[src/rtl/shader_loader.sv]
// SPI-slave loader that streams a shader program into the shader instruction memory.
// Optional SPI readback of the displaced program is enabled by defining SHADER_LOADER_READBACK_EN.
module shader_loader #(
  parameter int          NUM_INSTR = 10,
  parameter logic [7:0]  CMD_LOAD  = 8'h01
) (
  input  logic       clk_i,
  input  logic       rst_ni,
  input  logic       spi_sclk_i,
  input  logic       spi_cs_ni,
  input  logic       spi_sdi_i,
  output logic       spi_sdo_o,
  input  logic       exec_shift_i,
  input  logic [7:0] instr_mem_i,
  output logic       shift_o,
  output logic       load_o,
  output logic [7:0] instr_o,
  output logic       busy_o,
  output logic       done_o
);

  localparam int CW = (NUM_INSTR > 1) ? $clog2(NUM_INSTR) : 1;

  typedef enum logic [1:0] {IDLE, CMD, LOAD, IGNORE} state_t;

  state_t          state;
  logic            sclk_q1, sclk_q2, sclk_prev;
  logic            cs_q1, cs_q2, cs_prev;
  logic            sdi_q1, sdi_q2;
  logic [2:0]      bit_cnt;
  logic [7:0]      shreg;
  logic [CW-1:0]   word_cnt;
  logic            load_q, done_q;
  logic            sclk_rise, sclk_fall, cs_fall, byte_done;
  logic [7:0]      byte_val;

  // Synchronizer stage. cs_n resets low so a frame already in progress at
  // reset release never looks like a fresh CS falling edge.
  always_ff @(posedge clk_i or negedge rst_ni) begin
    if (!rst_ni) begin
      sclk_q1 <= 1'b0; sclk_q2 <= 1'b0; sclk_prev <= 1'b0;
      cs_q1   <= 1'b0; cs_q2   <= 1'b0; cs_prev   <= 1'b0;
      sdi_q1  <= 1'b0; sdi_q2  <= 1'b0;
    end else begin
      sclk_q1 <= spi_sclk_i; sclk_q2 <= sclk_q1; sclk_prev <= sclk_q2;
      cs_q1   <= spi_cs_ni;  cs_q2   <= cs_q1;   cs_prev   <= cs_q2;
      sdi_q1  <= spi_sdi_i;  sdi_q2  <= sdi_q1;
    end
  end

  assign sclk_rise = sclk_q2 & ~sclk_prev;
  assign sclk_fall = ~sclk_q2 & sclk_prev;
  assign cs_fall   = ~cs_q2 & cs_prev;
  assign byte_val  = {shreg[6:0], sdi_q2};
  assign byte_done = sclk_rise & ~cs_q2 & (bit_cnt == 3'd7);

  // Deserializer stage
  always_ff @(posedge clk_i or negedge rst_ni) begin
    if (!rst_ni) begin
      bit_cnt <= 3'd0;
      shreg   <= 8'h00;
    end else if (cs_q2) begin
      bit_cnt <= 3'd0;
    end else if (sclk_rise) begin
      bit_cnt <= bit_cnt + 3'd1;
      shreg   <= byte_val;
    end
  end

  // Command/load stage; load_q and done_q are the one-cycle pulses that
  // follow a completed byte, issued even if CS has since deasserted.
  always_ff @(posedge clk_i or negedge rst_ni) begin
    if (!rst_ni) begin
      state    <= IDLE;
      instr_o  <= 8'h00;
      word_cnt <= '0;
      load_q   <= 1'b0;
      done_q   <= 1'b0;
    end else begin
      load_q <= 1'b0;
      done_q <= 1'b0;
      if (cs_q2) begin
        state <= IDLE;
      end else begin
        unique case (state)
          IDLE: begin
            if (cs_fall) begin
              state    <= CMD;
              word_cnt <= '0;
            end
          end
          CMD: begin
            if (byte_done) state <= (byte_val == CMD_LOAD) ? LOAD : IGNORE;
          end
          LOAD: begin
            if (byte_done) begin
              instr_o <= byte_val;
              load_q  <= 1'b1;
              if (word_cnt == CW'(NUM_INSTR - 1)) begin
                word_cnt <= '0;
                done_q   <= 1'b1;
              end else begin
                word_cnt <= word_cnt + CW'(1);
              end
            end
          end
          IGNORE: ;
          default: state <= IDLE;
        endcase
      end
    end
  end

  assign busy_o  = (state == LOAD);
  assign load_o  = load_q;
  assign done_o  = done_q;
  assign shift_o = load_q | (~busy_o & exec_shift_i);

`ifdef SHADER_LOADER_READBACK_EN
  logic [7:0] rb_q;
  logic       sdo_q;

  // Readback stage: word leaving memory[0] is returned during the following byte.
  always_ff @(posedge clk_i or negedge rst_ni) begin
    if (!rst_ni) begin
      rb_q  <= 8'h00;
      sdo_q <= 1'b0;
    end else begin
      if (cs_fall)     rb_q <= 8'h00;
      else if (load_q) rb_q <= instr_mem_i;
      if (state != LOAD) sdo_q <= 1'b0;
      else if (sclk_fall) sdo_q <= rb_q[~bit_cnt];
    end
  end

  assign spi_sdo_o = sdo_q;
`else
  logic unused_mem;
  assign unused_mem = ^instr_mem_i;
  assign spi_sdo_o  = 1'b0;
`endif

endmodule

[config.mk]
export PLATFORM = ihp-sg13g2
export DESIGN_NAME = shader_loader
export DESIGN_NICKNAME = d
export VERILOG_FILES = /design/src/rtl/shader_loader.sv
export SDC_FILE = /design/constraint.sdc
export NUM_CORES = 1
export LEC_CHECK = 0
export CAP_MARGIN = 20
export CORE_MARGIN = 20
export CORE_UTILIZATION = 40
export DETAILED_ROUTE_END_ITERATION = 10
export DONT_BUFFER_PORTS = 1
export GPL_ROUTABILITY_DRIVEN = 1
export SLEW_MARGIN = 20
export SYNTH_ARGS = -nofsm -noshare
export SYNTH_HDL_FRONTEND = slang
export SYNTH_SLANG_ARGS = --single-unit
[constraint.sdc]
create_clock -name clk_i -period 1.22 [get_ports clk_i]
set_input_delay 0.061 -clock clk_i [delete_from_list [all_inputs] [get_ports clk_i]]
set_output_delay 0.061 -clock clk_i [all_outputs]
set_load 0.01 [all_outputs]
## After elaboration in Yosys (flattened, before gate mapping)

Cells that the tools add are included.

| operators by class | value |
|---|---|
| $add $sub $neg | 2 |
| equality and inequality tests | 9 |
| multiplexer cells | 18 |
| bitwise logic cells | 9 |
| reduce and logical (&&, ||, !) cells | 8 |

Operators by type and width:

| kind | count |
|---|---|
| $mux W4 | 3 |
| $eq A8 B1 Y1 const B | 1 |
| $mux W1 | 8 |
| $pmux W4 S2 | 1 |
| $mux W2 | 3 |
| $mux W3 | 2 |
| $ne A3 B3 Y1 const B | 2 |
| $reduce_and A3 Y1 | 2 |
| $and A1 B1 Y1 | 5 |
| $add A4 B1 Y4 const B | 1 |
| $eq A4 B4 Y1 const B | 1 |
| $pmux W2 S2 | 1 |
| $reduce_and A4 Y1 | 1 |
| $reduce_bool A2 Y1 | 2 |
| $add A3 B1 Y3 const B | 1 |
| $eq A3 B3 Y1 const B | 1 |
| $not A1 Y1 | 3 |
| $reduce_bool A3 Y1 | 1 |
| $eq A2 B1 Y1 const B | 1 |
| $eq A2 B2 Y1 const B | 1 |
| $logic_not A2 Y1 | 1 |
| $ne A2 B1 Y1 const B | 1 |
| $ne A2 B2 Y1 const B | 1 |
| $reduce_and A2 Y1 | 1 |
| $or A1 B1 Y1 | 1 |

| storage, ports and cells | value |
|---|---|
| bits in registers | 34 |
| input port bits | 14 |
| output and inout port bits | 13 |
| word-level logic and storage cells | 61 |

## Longest topological paths before layout

Gate-level depths: netlist (run 1).

| depth | value |
|---|---|
| word-level depth | 7 |
| mapped depth | 6 |
| gate-level depth less buffers | 4 |

## Least setup slack after synthesis (run 1)

No wires, ideal clock.

| timing | value |
|---|---|
| path type | register to register |
| start point | register cs_q2 |
| end point | register instr_o[3] |
| library setup time | 122 ps |
| arrival time | 856 ps |
| data required time | 1098 ps |
| setup slack | 242 ps |
| stages on the path, launching flop included | 7 |
| path buffers | 2 |
| period minus slack after synthesis | 978 ps |
| cell sequence | dfrbpq_1 > buf_16 > nand2b_2 > nor3_2 > and2_1 > buf_8 > mux2_1 |

| between the ends | value |
|---|---|
| word-level cells in the longest chain between the ends | 4 |

Ends and longest elaborated chain:

| what | line | text |
|---|---|---|
| start: declaration | 28 | `logic cs_q1, cs_q2, cs_prev;` |
| start signal: assignment | 46 | `cs_q1 <= spi_cs_ni; cs_q2 <= cs_q1; cs_prev <= cs_q2;` |
| $not A1 Y1 (no line) * | n/a |  |
| $and A1 B1 Y1 (2 in series) | 55 | `assign byte_done = sclk_rise & ~cs_q2 & (bit_cnt == 3'd7);` |
| $reduce_and A3 Y1 (no line) * | n/a |  |
| end signal: assignment | 97 | `instr_o <= byte_val;` |
| end: declaration | 17 | `output logic [7:0] instr_o,` |

Mark *: on every way between the ends. The rest lies on a longest branch, timed or not.
A chain may end at the register's enable or synchronous reset.

## Worst setup path after layout (run 1)

| timing | value |
|---|---|
| start point | register sclk_q2 |
| end point | register instr_o[5] |

| between the ends | value |
|---|---|
| word-level cells in the longest chain between the ends | 4 |

Ends and longest elaborated chain:

| what | line | text |
|---|---|---|
| start: declaration | 27 | `logic sclk_q1, sclk_q2, sclk_prev;` |
| start signal: assignment | 45 | `sclk_q1 <= spi_sclk_i; sclk_q2 <= sclk_q1; sclk_prev <= sclk_q2;` |
| $and A1 B1 Y1 | 51 | `assign sclk_rise = sclk_q2 & ~sclk_prev;` |
| $and A1 B1 Y1 (2 in series) | 55 |  |
| $reduce_and A3 Y1 (no line) | n/a |  |

Every way passes these cells.

==> results.md, run 1 <==
- Max Cap Violations: 0
- DR WL Metal4: approximately 58 um
- CTS sink count: 34
- Ys Warns: 1
- CTS tree: done
- H-Tree Depth: 3
- Proportion of synthesized chip area in sequential cells: 0.6335
- Yosys cell types: 31
- CP Cell Sequence: nand2b_1 > nor3_2 > and2_1 > buf_8 > mux2_1
- Crit-path slowest cell: dfrbpq_1
- Post-DP HPWL: around 2.4 mm
- Final nets: 147
- GRT Max-Usage Layer: Metal2
- Syn Inst Count: 113
- Reg clk slew, reported paths: approximately 0.04 ns
- Crit Path Max Fanout: 8
- Worst skew pair latency: between 0.2 and 0.25 ns
- Fin Setup TNS: 0 ns
- Final worst path period share: 0.8540
- CP endpoint kind: register
- Peak supply drop: 7.376 mV
- Hold Fails Final Rpt: 0
- RSZ-0062 raised after global routing: no
- Cts bufs inserted: 9
- Hold path cells: 0
- Worst R2R Setup Slack: roughly 0.18 ns
- Reg2reg end: instr_o[5]
- GR Util All Layers: 0.03716
- Synthesized area per cell: 23.27 sq um
- Die W: 121.1 um
- Leakage: 216.5 nW
- Fin util: 0.4673
- Hold endpoint: cs_q2
- Row Count: 20
- Initial antenna violation count: 0
- Design Power: 2.362 mW
- Mapped Area: 0.002629 sq mm
- Fin Hold WS: 0.1949 ns
- Synthesis-stage register bit count: 34
- Most common cell in the netlist: dfrbpq_1
- Total routed wirelength: 3.678 mm
- Min-delay src: cs_q1
- Starting density of the core: 0.4313
- Final instance area: 0.002849 sq mm
- Ranking of synthesized cells by area: dfrbpq_1, mux2_1, nand4_1, nand2_1, nor2_1
- Largest net degree at the start of global routing: 35
- Crit path DAT: 1.15 ns
- Critical Path RT: 1.32 ns
- Max-fanout violation count: 0
- Status: completed
- Initial DRT Pass Iterations: 4
- Pre-CTS setup slack: between 0.15 and 0.2 ns
- Synth Net Count: 127
- Final worst-path setup slack: 0.1782 ns
- Fmax: 0.9598 GHz
- Placer congestion estimate: approximately 0.48
- Syn-to-layout area delta: 8.351%
- Reg2Reg Depth: 5
- CORE AREA: 0.006096 sq mm
- Grt Metal3 use: 0.05857
- CP Class: register to register
- Layout cell share with drive strength beyond 1: 0.1095
- Worst setup SP type: register
- Avg WL per Cell: 26.85 um
- # IOs: 27
- Total Die Area: between 0.01 and 0.015 sq mm
- Metal2 Use GR: 0.09444
- Post-DRT Antenna Nets: 0
- Vias: 885
- First-pass GRT wire length: 5.652 mm
- Synth cell count leaders: dfrbpq_1, mux2_1, nand2_1, nor2_1, nand4_1
- Root buffer cell: buf_4
- Pin slew with the least headroom to its limit: 0.2606 ns
- GRT Residual Overflow: 0
- Max-slew violations: 0
- Die Span Y: between 100 and 150 um
- DRC viols: 0
- Metal3 routed WL: approximately 1.7 mm
- Metal2 WL: slightly below 2 mm
- Port Buffers: 0
- Initial DRC count: 43
- Max stage delay on crit path: roughly 0.19 ns
- Ant diodes: 0
- Metal4 usage: 0
- Pwr Density: 829.3 mW/mm^2
- Post-DP Area: around 0.0026 sq mm
- Fin Clk Skew: 0.001139 ns
- Worst min path class: register to register
- Cells after DPL: between 100 and 150
- Fin crit period: between 1 and 1.5 ns
- Setup-failing EPs final: 0
- Ys flop type: dfrbpq_1
- Post-DR vias/cell: roughly 6.5
- Tap cells: 0
- Slew headroom: 0.8961
- Final Non-Filler Cells: 137
- Max clock buf depth: 2
- Vias in the first global route: 895
- RR Startpoint: sclk_q2
- Top-area cell type share of the netlist area: 0.6335
- Synth area leader: dfrbpq_1
where the power goes:
group	switching [mW]	internal [mW]
sequential	0.0673	1.64
clock	0.261	0.284
combinational	0.0424	0.0664
total	0.371	1.99
what timing repair did:
item,4_1_cts,5_1_grt
hold endpoints to repair,37,0
hold buffers,4,0
gates resized for setup,0,0
setup buffers,0,0
setup endpoints to repair,0,0
logic make-up after synthesis:
| family | count (synthesis) | synth area share |
|---|---|---|
| mux | 17 | 0.1173 |
| other cells | 1 | 0.002761 |
| xor+xnor | 3 | 0.01656 |
| compound gates | 7 | 0.02622 |
| simple gates | 42 | 0.1587 |
| flops | 34 | 0.6335 |
| buf+inv | 9 | 0.04486 |
critical path, delay by kind of cell (launching register included):
kind / cells / cell delay [ns]
AND/OR/NAND/NOR: 3 / 0.46
multiplexers: 1 / 0.16
buffers and inverters: 1 / 0.11
flip-flops: 1 / 0.19
cells in the final DEF (no fill, tap or decap), drive strengths merged, types with 2 or more instances in the layout:
cell type | synthesis | layout
o21ai | 4 | 4
dlygate4sd3 | 0 | 4
a21oi | 2 | 2
nor4 | 3 | 3
buf | 4 | 18
dfrbpq | 34 | 34
nand3 | 3 | 3
nand2b | 4 | 4
xor2 | 2 | 2
inv | 5 | 11
nor2 | 8 | 8
nor2b | 3 | 3
nand4 | 6 | 6
nor3 | 2 | 2
mux2 | 17 | 17
nand2 | 7 | 7
how the worst max path moves through the flow:
stage,start,end,slack (ns)
6_report,sclk_q2,instr_o[5],0.18
5_1_grt,cs_q2,instr_o[0],0.10
2_1_floorplan,cs_q2,instr_o[3],0.24
4_1_cts,rst_ni,done_o,0.03
3_5_place_dp,cs_q2,instr_o[1],0.18
3_3_place_gp,sclk_prev,instr_o[1],0.18
layout make-up:
cell class	count	area, sq um
Inverter	5	27.22
Tie cell	1	7.258
Clock buffer	9	130.6
Clock inverter	6	32.66
Fill cell	352	3248
Multi-Input combinational cell	69	838.3
Sequential cell	34	1666
Timing Repair Buffer	13	147.0
registers in the layout, summed over array words and instances (netlist names), 2 cells and up:
signal and flops:
shreg 7, word_cnt 4, instr_o 8, bit_cnt 3, state 2
routing by layer:
metal,share of wire,vias up
Metal5,0,-
Metal4,0.016,0
Metal3,0.46,19
Metal2,0.53,399
Metal1,-,467
Power figures use the tool's default switching activity.
==> inputs of run 2 (changes only) <==
CORE_UTILIZATION = 55   (was 40)
PLACE_DENSITY = 0.74   (was default)
==> run 2 against run 1 <==
Utilization up 17 points. Cell count up 0.73%. Sequential share of layout area up 0.87 points. Wire length down 0.71%. Non-clock buffer count up 1. Clock skew up 0.0033 ns. Clock power down 26%. Global-route usage up 0.61 points. Worst hold slack better by 0.0013 ns.
==> results.md, run 2 (synthesis gave the netlist of run 1 again) <==
- Peak supply drop: between 3 and 4 mV
- Max-slew violations: 0
- Post-DR vias/cell: roughly 6.3
- Min-delay src: sclk_q1
- Hold path cells: 0
- CP endpoint kind: register
- Die Span Y: 109.1 um
- Sequential share of power: 0.769
- Vias in the first global route: 823
- GR Util All Layers: 0.04324
- Initial DRT Pass Iterations: 4
- CTS tree: done
- DR WL Metal4: about 100 um
- Hold Fails Final Rpt: 0
- Cts bufs inserted: 9
- Commonest non-fill, non-tap cell in the layout: dfrbpq_1
- Layout cell share with drive strength beyond 1: 0.1087
- Largest net degree at the start of global routing: 35
- Design Power: 2.211 mW
- Most flop-heavy register: instr_o
- Final Non-Filler Cells: roughly 140
- Commonest cells after routing, fill and taps aside: dfrbpq_1, mux2_1, inv_1
- Final nets: roughly 150
- Largest registers: instr_o x8, shreg x7, word_cnt x4
- Cells after DPL: 114
- Reg2reg end: instr_o[1]
- Switching power total: 0.3515 mW
- Worst skew pair latency: 0.24 ns
- Pre-CTS setup slack: 0.1825 ns
- Metal3 routed WL: 1.570 mm
- Max clock buf depth: 2
- Reg2Reg Depth: 5
- Reg clk slew, reported paths: 0.06 ns
- Fin crit period: 1.058 ns
- Power share of the clock group: 0.182
- Final worst-path setup slack: 0.1619 ns
- CTS sink count: 34
- Initial antenna violation count: 0
- Crit Path Max Fanout: 6
- RSZ-0062 raised after global routing: no
- Fin util: 0.6364
- H-Tree Depth: 3
- Port Buffers: 0
- Worst min path class: register to register
- Avg WL per Cell: 26.46 um
- Max reg flops: 8
- Net switching fraction of the power: 0.1590
- Fin Hold WS: 0.1962 ns
- Metal2 WL: 1.979 mm
- RR Startpoint: cs_q2
- Placer congestion estimate: 0.4998
- Fmax: roughly 0.95 GHz
- Syn-to-layout area delta: 6.763%
- GRT Residual Overflow: 0
- Max Cap Violations: 0
- Critical Path RT: approximately 1.3 ns
- Internal: about 1.9 mW
- Pwr Density: 787.8 mW/mm^2
- Hold endpoint: sclk_q2
- Fin Clk Skew: around 0.0044 ns
- Die W: 109.1 um
- Leakage: 114.4 nW
- Post-DP HPWL: approximately 2.4 mm
- Max-fanout violation count: 0
- First-pass GRT wire length: 5.486 mm
- Row Count: 17
- Vias: ~860
- Setup-failing EPs final: 0
- # IOs: 27
- Pin slew with the least headroom to its limit: 0.2745 ns
- Status: completed
- Total routed wirelength: around 3.7 mm
- Fin Setup TNS: 0 ns
- DRC viols: 0
- Comb power frac: 0.049
- CP Class: register to register
- Root buffer cell: buf_2
- Slew headroom: 0.8905
- CORE AREA: 0.004411 sq mm
- Tap cells: 0
- Worst setup SP type: register
- Total Die Area: 0.01191 sq mm
- Final worst path period share: 0.8673
- Crit path DAT: 1.18 ns
- Post-DRT Antenna Nets: 0
- Initial DRC count: 40
- Ant diodes: 0
- Starting density of the core: 0.5961
- Post-DP Area: 0.002591 sq mm
- Final instance area: 0.002807 sq mm
- Worst R2R Setup Slack: 0.16 ns
[run 2: power by group through the flow]
stage | Sequential [mW] | Clock, mW | Combinational, mW
after floorplan | 1.70 | 0 | 0.0840
after global placement | 1.72 | 0 | 0.0822
after detailed placement | 1.73 | 0 | 0.0838
after CTS | 1.70 | 0.412 | 0.105
after global routing | 1.71 | 0.452 | 0.121
final | 1.70 | 0.402 | 0.109
[run 2: how the worst max path moves through the flow]
stage / startpoint / to / cells after the start
floorplan: cs_q2 / instr_o[3] / 6
global placement: sclk_prev / instr_o[0] / 5
detailed placement: cs_q2 / instr_o[1] / 5
CTS: rst_ni / word_cnt[2] / 1
global route: cs_q2 / instr_o[1] / 5
finish: cs_q2 / instr_o[1] / 5
[run 2: per-layer routing]
layer,up-vias,global-route usage,share of wire
Metal5,-,0,0
Metal2,376,0.1124,0.54
Metal4,0,0,0.028
Metal3,22,0.06633,0.43
Metal1,465,-,-
[run 2: layout make-up]
cell class,instances,area (sq um)
clock buffers,9,81.65
clock inverters,6,32.66
fillers,222,1604
inverters,5,27.22
multi-input cells,69,838.3
flip-flops and latches,34,1666
tie cells,1,7.258
repair buffers,14,154.2
[run 2: worst max-delay path, cell delays in order (launching register included)]
cell      delay (ns)
dfrbpq_1        0.23
nand2b_2        0.14
nor3_2          0.12
and2_1          0.16
buf_1           0.11
mux2_1          0.17
[run 2: timing repair]
item | 4_1_cts | 5_1_grt
setup buffers | 0 | 0
endpoints found under the hold margin | 37 | 0
hold buffers | 4 | 0
resized for setup | 0 | 0
==> inputs of run 3 (changes only) <==
SETUP_SLACK_MARGIN = 0.3   (was default)
==> run 3 against run 2 <==
Cell count rose by 3.6%. Register-to-register slack improved by 0.12 ns. Flip-flop and latch count did not move. Global-route usage rose by 0.19 points. Worst hold slack improved by 0.0024 ns. The flow now finishes with violations (fanout limit). Critical path depth rose by 1. Total power rose by 1.3%.
==> results.md, run 3 (synthesis gave the netlist of run 1 again) <==
- Status: finished with violations
- Failing checks: fanout limit
- CP endpoint kind: register
- Commonest cells after routing, fill and taps aside: dfrbpq_1, mux2_1, buf_2
- CORE AREA: 0.004411 sq mm
- Max clock buf depth: 2
- Fin Clk Skew: 0.009890 ns
- Port Buffers: 0
- Layout fillers: 198
- GRT Max-Usage Layer: Metal2
- Setup-failing EPs final: 0
- First-pass GRT wire length: 5.774 mm
- Fin crit period: 0.9421 ns
- Leakage: 111.3 nW
- # IOs: 27
- Vias: 877
- Total Die Area: 0.01191 sq mm
- Placer congestion estimate: 0.5006
- Starting density of the core: 0.5961
- Peak supply drop: between 4 and 5 mV
- Final nets: 152
- Largest net degree at the start of global routing: 35
- CTS tree: done
- Slew headroom: 0.9249
- Final instance area: roughly 0.0029 sq mm
- Layout cell share with drive strength beyond 1: 0.2098
- Max-fanout violation count: 1
- Max-slew violations: 0
- Footprint of the multi-input gates: 852.8 sq um
- Die Span Y: around 110 um
- Post-DP HPWL: 2.346 mm
- Largest registers: instr_o x8, shreg x7, word_cnt x4
- Worst min path class: register to register
- Pwr Density: 761.2 mW/mm^2
- Critical Path RT: 1.34 ns
- Post-DP Area: 0.002593 sq mm
- Design Power: 2.240 mW
- CP Class: register to register
- Fmax: 1.062 GHz
- H-Tree Depth: 3
- Root buffer cell: buf_2
- GRT Residual Overflow: 0
- Worst skew pair latency: 0.24 ns
- Cts bufs inserted: 9
- GR Util All Layers: 0.04512
- Total routed wirelength: 3.639 mm
- CTS sink count: 34
- Worst setup SP type: register
- Tap cells: 0
- Initial DRT Pass Iterations: 4
- Most flop-heavy register: instr_o
- Metal2 Use GR: 0.1140
- RSZ-0062 raised after global routing: yes
- Crit Path Max Fanout: 5
- Metal4 usage: 0
- Post-DR vias/cell: 6.133
- Pin slew with the least headroom to its limit: roughly 0.19 ns
- Row Count: 17
- Max Cap Violations: 0
- Fin util: 0.6672
- Reg clk slew, reported paths: 0.06 ns
- Commonest non-fill, non-tap cell in the layout: dfrbpq_1
- Hold Fails Final Rpt: 0
- Vias in the first global route: 930
- Fin Hold WS: a little under 0.2 ns
- Crit path DAT: 1.06 ns
- Grt Metal3 use: 0.07168
- DRC viols: 0
- Initial DRC count: 117
- Initial antenna violation count: 0
- Fin Setup TNS: 0 ns
- Die W: 109.1 um
- Ant diodes: 0
- Final worst path period share: 0.7722
- Avg WL per Cell: 25.45 um
- Post-DRT Antenna Nets: 0
- Syn-to-layout area delta: 11.94%
- Max reg flops: 8
- Register area: 0.001675 sq mm
-- run 3: cell count changes in the layout (fill, tap and decap cells not counted), moves of 2 or more --
cell	previous run	this run
dfrbpq_1	34	29
dfrbpq_2	0	5
buf_2	9	12
buf_8	1	3
-- run 3: layout make-up --
cell class                      instances  share of cell area
Multi-Input combinational cell         69              0.2898
Clock buffer                           10             0.03021
Inverter                                5            0.009248
Sequential cell                        34              0.5690
Clock inverter                          6             0.01110
Tie cell                                1            0.002466
Timing Repair Buffer                   18             0.08816
-- run 3: metal layers --
layer / share of wire / routed length (um) / vias up
Metal1: - / - / 477
Metal2: 0.55 / 1988 / 387
Metal3: 0.44 / 1609 / 13
Metal4: 0.011 / 40 / 0
Metal5: 0 / 0 / -
-- run 3: per-stage QoR --
stage          std cells  setup WS [ns]
3_3_place_gp         114         0.1785
5_1_grt              143         0.2339
3_5_place_dp         114         0.1591
6_report             143         0.2779
4_1_cts              140         0.2728
2_1_floorplan        113         0.2603
-- run 3: critical path, stage by stage (launching register included) --
cell and delay (ns):
dfrbpq_1 0.19, nand2b_2 0.11, buf_2 0.09, nor4_2 0.08, buf_2 0.13, mux2_1 0.17, nand4_1 0.04
-- run 3: final timing paths --
path	slack (ns)	end	cells after the start	startpoint
hold / removal	0.20	cs_q2	0	cs_q1
setup reg to reg	0.28	word_cnt[3]	6	sclk_prev
hold reg to reg	0.20	cs_q2	0	cs_q1
min in group asynchronous	0.47	bit_cnt[0]	2	rst_ni
setup / recovery	0.28	word_cnt[3]	6	sclk_prev
max in group asynchronous	0.71	word_cnt[1]	2	rst_ni
-- run 3: report_power, final --
part	internal, mW	switching, mW
sequential	1.64	0.0656
clock	0.168	0.249
combinational	0.0759	0.0448
total	1.88	0.359
-- run 3: timing repair --
| action | CTS | global route |
|---|---|---|
| setup buffers | 7 | 1 |
| gates resized for setup | 4 | 6 |
| pin swaps | 5 | 3 |
| hold buffers | 3 | 2 |
| cloned | 0 | 0 |
| setup endpoints to repair | 15 | 21 |
| endpoints found under the hold margin | 37 | 34 |
